$ cat src/rtl/i3c_pkg.sv
// Shared I3C bus types: per-line filtered state and the bus state consumed by the protocol FSMs.
// Combinational types only; no latency, no backpressure.
package i3c_pkg;

  localparam logic BusLineIdle = 1'b1;

  typedef struct packed {
    logic value;
    logic pos_edge;
    logic neg_edge;
    logic stable_high;
    logic stable_low;
  } signal_state_t;

  typedef struct packed {
    signal_state_t sda;
    signal_state_t scl;
    logic          start_det;
    logic          rstart_det;
    logic          stop_det;
  } bus_state_t;

endpackage

$ cat src/rtl/i3c_line_filter.sv
// One bus line: 2-flop synchronizer, glitch filter, edge pulses and saturating stable counter.
// Raw pin to filtered value in 3 + filt_cycles_i clocks; no backpressure (free-running sampler).
module i3c_line_filter
  import i3c_pkg::*;
#(
  parameter int FiltWidth = 4,
  parameter int CntWidth  = 8
) (
  input  logic                 clk_i,
  input  logic                 rst_ni,
  input  logic                 line_i,
  input  logic [FiltWidth-1:0] filt_cycles_i,
  input  logic [CntWidth-1:0]  stable_cycles_i,
  output signal_state_t        state_o
);

  logic                 s1, s2;
  logic                 value;
  logic                 pos_edge, neg_edge;
  logic [FiltWidth-1:0] fcnt;
  logic [CntWidth-1:0]  scnt;
  logic                 flip;

  // The synchronized sample has disagreed for filt_cycles_i + 1 consecutive cycles.
  assign flip = (s2 != value) && (fcnt == filt_cycles_i);

  always_ff @(posedge clk_i or negedge rst_ni) begin
    if (!rst_ni) begin
      s1       <= BusLineIdle;
      s2       <= BusLineIdle;
      value    <= BusLineIdle;
      fcnt     <= '0;
      scnt     <= '0;
      pos_edge <= 1'b0;
      neg_edge <= 1'b0;
    end else begin
      s1       <= line_i;
      s2       <= s1;
      pos_edge <= flip & s2;
      neg_edge <= flip & ~s2;
      if (s2 == value) begin
        fcnt <= '0;
      end else if (flip) begin
        value <= s2;
        fcnt  <= '0;
      end else begin
        fcnt <= fcnt + 1'b1;
      end
      if (flip) begin
        scnt <= '0;
      end else if (scnt != '1) begin
        scnt <= scnt + 1'b1;
      end
    end
  end

  assign state_o.value       = value;
  assign state_o.pos_edge    = pos_edge;
  assign state_o.neg_edge    = neg_edge;
  assign state_o.stable_high = value & (scnt >= stable_cycles_i);
  assign state_o.stable_low  = ~value & (scnt >= stable_cycles_i);

endmodule

$ cat src/rtl/i3c_bus_line_tracker.sv
// Filters SCL/SDA and reports START / Repeated START / STOP plus bus-busy to the protocol FSMs.
// Conditions appear in the cycle of the filtered SDA edge; busy follows one cycle later; no backpressure.
module i3c_bus_line_tracker
  import i3c_pkg::*;
#(
  parameter int FiltWidth = 4,
  parameter int CntWidth  = 8
) (
  input  logic                 clk_i,
  input  logic                 rst_ni,
  input  logic                 enable_i,
  input  logic                 scl_i,
  input  logic                 sda_i,
  input  logic [FiltWidth-1:0] filt_cycles_i,
  input  logic [CntWidth-1:0]  stable_cycles_i,
  output bus_state_t           bus_state_o,
  output logic                 bus_busy_o
);

  signal_state_t scl, sda;
  logic          scl_quiet;
  logic          start_cond, stop_cond;
  logic          bus_busy_q;

  i3c_line_filter #(.FiltWidth(FiltWidth), .CntWidth(CntWidth)) u_scl_filter (
    .clk_i          (clk_i),
    .rst_ni         (rst_ni),
    .line_i         (scl_i),
    .filt_cycles_i  (filt_cycles_i),
    .stable_cycles_i(stable_cycles_i),
    .state_o        (scl)
  );

  i3c_line_filter #(.FiltWidth(FiltWidth), .CntWidth(CntWidth)) u_sda_filter (
    .clk_i          (clk_i),
    .rst_ni         (rst_ni),
    .line_i         (sda_i),
    .filt_cycles_i  (filt_cycles_i),
    .stable_cycles_i(stable_cycles_i),
    .state_o        (sda)
  );

  // SCL must be settled high and not moving in this cycle for an SDA edge to count.
  assign scl_quiet  = scl.value & scl.stable_high & ~scl.pos_edge & ~scl.neg_edge;
  assign start_cond = enable_i & sda.neg_edge & scl_quiet;
  assign stop_cond  = enable_i & sda.pos_edge & scl_quiet;

  always_ff @(posedge clk_i or negedge rst_ni) begin
    if (!rst_ni) begin
      bus_busy_q <= 1'b0;
    end else if (!enable_i) begin
      bus_busy_q <= 1'b0;
    end else if (start_cond & ~bus_busy_q) begin
      bus_busy_q <= 1'b1;
    end else if (stop_cond) begin
      bus_busy_q <= 1'b0;
    end
  end

  assign bus_state_o.sda        = sda;
  assign bus_state_o.scl        = scl;
  assign bus_state_o.start_det  = start_cond & ~bus_busy_q;
  assign bus_state_o.rstart_det = start_cond & bus_busy_q;
  assign bus_state_o.stop_det   = stop_cond;
  assign bus_busy_o             = bus_busy_q;

endmodule

$ cat config.mk
export PLATFORM = asap7
export DESIGN_NAME = i3c_bus_line_tracker
export DESIGN_NICKNAME = d
export VERILOG_FILES = /design/src/rtl/i3c_pkg.sv /design/src/rtl/i3c_line_filter.sv /design/src/rtl/i3c_bus_line_tracker.sv
export SDC_FILE = /design/constraint.sdc
export NUM_CORES = 1
export LEC_CHECK = 0
export ABC_CLOCK_PERIOD_IN_PS = 195
export BUFFER_PORTS_ARGS = -buffer_cell BUFx2_ASAP7_75t_R
export CORE_UTILIZATION = 30
export CORNER = BC
export CTS_BUF_LIST = BUFx2_ASAP7_75t_R
export DETAILED_ROUTE_END_ITERATION = 7
export GPL_ROUTABILITY_DRIVEN = 0
export SYNTH_ARGS = -nofsm -noshare
export SYNTH_HDL_FRONTEND = slang
export SYNTH_SLANG_ARGS = --single-unit
export TNS_END_PERCENT = 30
$ cat constraint.sdc
# times in ps, capacitances in fF
create_clock -name clk_i -period 195 [get_ports clk_i]
set_input_delay 0 -clock clk_i [delete_from_list [all_inputs] [get_ports clk_i]]
set_output_delay 0 -clock clk_i [all_outputs]
set_load 0.5 [all_outputs]
==> impl_metrics.csv, run 1 <==
group,metric,value,unit
floorplan,core_area,91.9,µm²
run_status,status,"finished with violations",
floorplan,die_h,11.8,µm
setup_path,worstSetupPathType,"flop to output pin",
global_routing,gr-total-overflow,0,
power,vdd_drop_max,0.00679,V
global_routing,grt_pass1_vias,2026,
min_path,min_delay_path_depth,5,
cells_and_area,nets,312,
cells_and_area,final_common_cell,"BUFx2",
setup_path,critPathRequiredTime,195,ps
cells_and_area,drive_gt1_share,46.6,%
sta,hold_viol_final,0,
setup_path,cp-start-kind,"flop",
min_path,hp-class,"input port to flop",
yosys,synth.cell_area,28.7,µm²
sta,finalWorstSetupSlack,-26.6,ps
floorplan,num_rows,35,
floorplan,initial_utilization,31.2,%
setup_path,crit_path_end,"bus_state_o[1]",
clock_network,clkLatencyLatePin,40,ps
route,vias_per_cell,5.72,
cells_and_area,final_cells,366,
route,ant_nets,0,
route,wirelength,540,µm
setup_path,r2r_setup_slack,-4,ps
setup_path,reg2reg_to,"u_scl_filter.scnt[2]$_DFFE_PN0P_",
yosys,synth.avg_cell_area,0.153,µm²
setup_path,r2r-start,"u_scl_filter.scnt[4]$_DFFE_PN0P_",
sta,rsz0062_at_grt,"yes",
sta,fin_skew,4.09,ps
setup_path,arrival,222,ps
yosys,synthCells,187,
power,p_sw,478,µW
route,num_vias,2093,
placed_design,port_buffers,30,
cells_and_area,post-route-util,41.7,%
sta,finalCritPeriodShare,114,%
power,cellLeakagePower,20.0,nW
global_routing,grt_max_degree,30,
yosys,yosysWarningCount,1,
placed_design,dp_cells,333,
power,p_comb_share,56.4,%
yosys,yosysUniqueCellTypes,30,
setup_path,cp-end-kind,"output pin",
run_status,violations,"negative setup slack",
sta,fmax,4510,MHz
clock_network,cts.path.max_buffers,2,
route,drc,0,
sta,fin_crit,222,ps
setup_path,crit_start,"u_scl_filter.scnt[4]$_DFFE_PN0P_",
setup_path,cp_max_fo,3,
floorplan,dieWidth,11.8,µm
setup_path,slowest_stage,"DFFASRHQNx1",
flow_run,cap_violations,0,
sta,holdWs,3.24,ps
route,drtPass1Iterations,3,
clock_network,h-tree-depth,2,
route,wire_per_inst,1.48,µm
sta,slew_headroom,70.1,%
power,switching_share,35.8,%
yosys,synth-seq-cells,35,
sta,setup_viol,9,
placed_design,pre_cts_slack,4.92,ps
sta,worst_pin_slew,95.8,ps
sta,finalMaxSlewViolations,0,
placed_design,dp_hpwl,408,µm
floorplan,fp.dieArea,139,µm²
setup_path,path_cells,"XOR2x2, AND5x1, OA21x2, OR3x2, AND2x4, AND4x1, BUFx3",
cells_and_area,final_cell_mix,"BUFx2 (47), DFFASRHQNx1 (35), TIEHIx1 (35), BUFx3 (35)",
global_routing,grt_util_all_layers,4.98,%
cells_and_area,diodes,0,
clock_network,clockRootBuffer,"BUFx2",
yosys,yosysSeqAreaShare,46.3,%
floorplan,io_pins,31,
power,p_seq_share,32.5,%
setup_path,rr_worst_depth,7,
clock_network,clock_sinks,35,
clock_network,numCtsBuffers,5,
setup_path,max_stage_delay,48,ps
route,drt_iter0_markers,46,
cells_and_area,syn_to_final_growth,33.5,%
clock_network,cts_tree,"done",
global_routing,grt_pass1_wl,897,µm
power,power.share.clock,11.1,%
clock_network,clk_pin_slew_worst_paths,29,ps
power,power_density,34900,nW/µm²
power,internal-power,859,µW
## worst min path at each step
stage                     slack, ps  startpoint                        end
final                             3       sda_i  u_sda_filter.s1$_DFF_PN1_
after global routing            0.8       scl_i  u_scl_filter.s1$_DFF_PN1_
after CTS                         2       scl_i  u_scl_filter.s1$_DFF_PN1_
after detailed placement          1       sda_i  u_sda_filter.s1$_DFF_PN1_
after global placement            1       scl_i  u_scl_filter.s1$_DFF_PN1_
after floorplan                 -26      rst_ni  u_scl_filter.s1$_DFF_PN1_
## layer usage
metal | routed length (µm) | track usage [%] | vias up
M2 | 219 | 11.3 | 1170
M1 | - | - | 817
M3 | 252 | 9.50 | 89
M5 | 24 | 2.03 | 0
M4 | 42 | 1.64 | 17
M7 | 0 | 0 | -
M6 | 0 | 0 | 0
## cells by family (layout without fill, tap and decap cells)
logic type      after synthesis  after routing  share of synthesized area (%)
xor+xnor                     21             21                           11.8
buf+inv                      29            104                           5.44
other cells                   1             35                          0.153
simple gates                 68             68                           22.4
fa+ha+maj                     2              2                          0.916
flops                        35             35                           46.3
compound gates               31             31                           13.0
## state kept, by name, summed over array words and instances (netlist names)
name / flops
u_sda_filter.scnt: 8
u_sda_filter.neg_edge: 1
u_sda_filter.s2: 1
u_scl_filter.neg_edge: 1
u_sda_filter.value: 1
u_scl_filter.pos_edge: 1
u_scl_filter.s1: 1
u_scl_filter.scnt: 8
u_scl_filter.value: 1
u_sda_filter.s1: 1
u_sda_filter.pos_edge: 1
u_sda_filter.fcnt: 4
u_scl_filter.fcnt: 4
u_scl_filter.s2: 1
bus_busy_o: 1
## repair_timing
action | in CTS | in global routing
endpoints found under the setup margin | 7 | 14
pin swaps | 9 | 13
gates resized for setup | 6 | 0
hold buffers | 16 | 0
hold endpoints to repair | 38 | 0
setup buffers | 7 | 2
## power groups by stage
stage / clock network [mW] / logic (mW) / registers [mW]
floorplan: 0 / 0.484 / 0.476
global placement: 0 / 0.666 / 0.451
detailed placement: 0 / 0.670 / 0.451
CTS: 0.150 / 0.741 / 0.437
global route: 0.159 / 0.786 / 0.442
finish: 0.148 / 0.754 / 0.435
## worst max-delay path: cells and delay by family, from the launching register on
| kind | cells | cell delay (ps) |
|---|---|---|
| AO/OA/AOI/OAI | 1 | 16 |
| XOR/XNOR | 1 | 27 |
| buffers and inverters | 1 | 13 |
| flip-flops | 1 | 48 |
| AND/OR/NAND/NOR | 4 | 79 |
## synthesized netlist by cell type
library cell	instances	area [µm²]
OA21x2	6	0.612
NAND2x1	11	0.962
OR4x1	3	0.306
AO32x1	1	0.117
OA211x2	7	0.816
AND2x2	8	0.700
NOR3x1	2	0.321
INVx1	19	0.831
AOI211x1	1	0.175
XOR2x1	1	0.175
AO22x1	4	0.525
OR3x1	7	0.612
NOR2x1	4	0.350
NOR2x2	1	0.146
AO21x1	1	0.0875
AND4x1	6	0.612
XNOR2x2	1	0.160
AND3x1	18	1.57
TIEHIx1	1	0.0437
XOR2x2	19	3.05
MAJx2	2	0.262
OR3x2	3	0.306
DFFASRHQNx1	35	13.3
BUFx2	10	0.729
AOI22x1	1	0.146
OAI21x1	7	0.816
AND5x1	1	0.117
OR2x2	2	0.175
OR5x1	2	0.233
OA22x2	3	0.437
## metrics by stage
stage                     area (µm²)  setup TNS (ps)  total power [mW]
after floorplan                 30.2           -32.4             0.960
after global placement          35.6               0              1.12
after detailed placement        35.6               0              1.12
after CTS                       38.1            -169              1.33
after global routing            38.3            -208              1.39
final                           38.3            -148              1.34
## area by class of cell
type	instances	area, µm²
fillers	497	53.6
multi-input cells	122	13.9
flip-flops and latches	35	13.3
repair buffers	77	6.12
well taps	70	2.04
tie cells	35	1.53
inverters	19	0.831
clock buffers	5	0.365
clock inverters	3	0.248
Note: power is estimated with default switching activity, not from simulation.
==> run 2: changes to the inputs <==
CORE_UTILIZATION = 40   (was 30)
==> run 2 against run 1 <==
The flow still finishes with violations (negative setup slack). Sequential power grew 2%. Global-route usage up 1.2 points. Setup slack improved by 1.2 ps. Final cell count is 2.5% lower. Fmax rose by 0.54%. Total power decreased by 1.4%. Critical path depth unchanged. Via count down 0.24%. Sequential share of layout area up 0.31 points. Highest routed layer unchanged.
==> impl_metrics.csv, run 2 (same netlist as run 1, synthesis figures left out) <==
group,metric,value,unit
sta,rsz0062_at_grt,"yes",
sta,fin_skew,3.42,ps
cells_and_area,final_cells,357,
route,drt_iter0_markers,40,
power,vdd_drop_max,0.00567,V
sta,slew_headroom,69.1,%
setup_path,critPathRequiredTime,195,ps
route,num_vias,2088,
sta,finalCritPeriodShare,113,%
sta,fmax,4540,MHz
min_path,hp-start,"sda_i",
floorplan,fp.dieArea,110,µm²
global_routing,grt_pass1_vias,2019,
route,drc,0,
floorplan,core_area,70.5,µm²
sta,finalWorstSetupSlack,-25.4,ps
route,wirelength,537,µm
clock_network,cts.path.max_buffers,2,
cells_and_area,multi_input_area,13.9,µm²
min_path,hold_end,"u_sda_filter.s1$_DFF_PN1_",
floorplan,die_h,10.5,µm
floorplan,initial_utilization,40.7,%
setup_path,r2r-start,"u_scl_filter.scnt[2]$_DFFE_PN0P_",
setup_path,crit_buf_inv,1,
setup_path,cp-end-kind,"output pin",
sta,setup_viol,8,
route,wire_per_inst,1.50,µm
run_status,status,"finished with violations",
cells_and_area,final_cell_mix,"BUFx2 (47), DFFASRHQNx1 (35), TIEHIx1 (35)",
setup_path,path_depth,7,
setup_path,reg2reg_to,"u_scl_filter.scnt[2]$_DFFE_PN0P_",
setup_path,path_cells,"XOR2x2, AND5x1, OA21x2, OR3x2, AND2x4, AND4x1, BUFx3",
placed_design,dp_cells,323,
clock_network,clk_pin_slew_worst_paths,26,ps
route,wl_m2,219,µm
power,power_density,34700,nW/µm²
route,drtPass1Iterations,4,
clock_network,numCtsBuffers,5,
sta,finalMaxSlewViolations,0,
floorplan,dieWidth,10.5,µm
cells_and_area,diodes,0,
min_path,min_delay_path_depth,5,
clock_network,clkLatencyLatePin,38,ps
setup_path,slowest_stage,"DFFASRHQNx1",
clock_network,clock_sinks,35,
cells_and_area,top_regs,"u_scl_filter.scnt (8), u_sda_filter.scnt (8)",
setup_path,arrival,220,ps
global_routing,gr-total-overflow,0,
cells_and_area,syn_to_final_growth,32.4,%
clock_network,cts_tree,"done",
setup_path,rr_worst_depth,7,
flow_run,cap_violations,0,
power,cellLeakagePower,19.9,nW
clock_network,h-tree-depth,2,
route,vias_per_cell,5.85,
floorplan,io_pins,31,
setup_path,r2r_setup_slack,-6,ps
global_routing,grt_util_all_layers,6.22,%
placed_design,dp_hpwl,379,µm
cells_and_area,fillers,430,
sta,worst_pin_slew,98.9,ps
global_routing,grt_max_degree,30,
route,ant_nets,0,
cells_and_area,drive_gt1_share,46.4,%
cells_and_area,nets,311,
cells_and_area,regArea,13.3,µm²
clock_network,clockRootBuffer,"BUFx2",
sta,hold_viol_final,0,
run_status,violations,"negative setup slack",
placed_design,pre_cts_slack,5.17,ps
setup_path,worstSetupPathType,"flop to output pin",
route,m4_length,34,µm
setup_path,cp-start-kind,"flop",
route,m3_length,262,µm
cells_and_area,final_common_cell,"BUFx2",
setup_path,max_stage_delay,48,ps
global_routing,grt_pass1_wl,894,µm
min_path,hp-class,"input port to flop",
route,dr.max_layer_used,"M5",
setup_path,crit_family,"simple AND/OR/NAND/NOR gates",
setup_path,cp_max_fo,3,
sta,fin_crit,220,ps
sta,setup_tns,-144,ps
placed_design,port_buffers,30,
floorplan,num_rows,31,
## run 2: how the worst max path moves through the flow
stage | start | endpoint | slack (ps)
2_1_floorplan | u_scl_filter.scnt[2]$_DFFE_PN0P_ | u_scl_filter.scnt[2]$_DFFE_PN0P_ | -14
6_report | u_scl_filter.scnt[4]$_DFFE_PN0P_ | bus_state_o[1] | -25
3_3_place_gp | u_scl_filter.scnt[4]$_DFFE_PN0P_ | bus_state_o[1] | 6
4_1_cts | u_sda_filter.scnt[0]$_DFFE_PN0P_ | bus_state_o[9] | -26
5_1_grt | u_scl_filter.scnt[6]$_DFFE_PN0P_ | bus_state_o[1] | -31
3_5_place_dp | u_scl_filter.scnt[0]$_DFFE_PN0P_ | u_scl_filter.scnt[2]$_DFFE_PN0P_ | 5
## run 2: report_power, final
group	internal, mW	total (mW)	leakage, nW	switching (mW)
logic	0.450	0.740	15.7	0.289
registers	0.356	0.442	3.91	0.0856
clock network	0.0410	0.136	0.332	0.0953
total	0.848	1.32	19.9	0.470
## run 2: area by class of cell
cell class | instances | share of cell area [%]
clock buffer | 5 | 0.961
tie | 35 | 4.04
tap | 62 | 4.77
clock inverter | 3 | 0.500
inverter | 19 | 2.19
timing repair buffer | 76 | 15.9
sequential | 35 | 35.0
multi-input combinational | 122 | 36.7
## run 2: what timing repair did
item	CTS	global route
endpoints found under the setup margin	7	10
gates resized for setup	5	1
pin swaps	11	9
gates cloned	0	0
hold buffers	16	0
endpoints found under the hold margin	38	0
setup buffers	7	3
## run 2: stage by stage
stage               total power [mW]  util [%]  hold WS [ps]  cell area, µm²
finish                          1.32      53.8          4.85            37.9
global route                    1.37      53.8          3.40            37.9
CTS                             1.30      53.3          3.72            37.6
detailed placement              1.11      49.9          1.15            35.2
global placement                1.11      49.9          1.07            35.2
floorplan                      0.960         -         -25.8            30.2
## run 2: routing by layer
layer	track usage, %	vias to the layer above
M1	-	815
M2	13.8	1170
M3	12.5	84
M4	1.95	19
M5	2.14	0
M6	0	0
M7	0	-
## run 2: tightest hold or removal path: stages
cell,delay (ps)
BUFx2,10
BUFx2,12
BUFx2,12
BUFx2,12
BUFx2,12
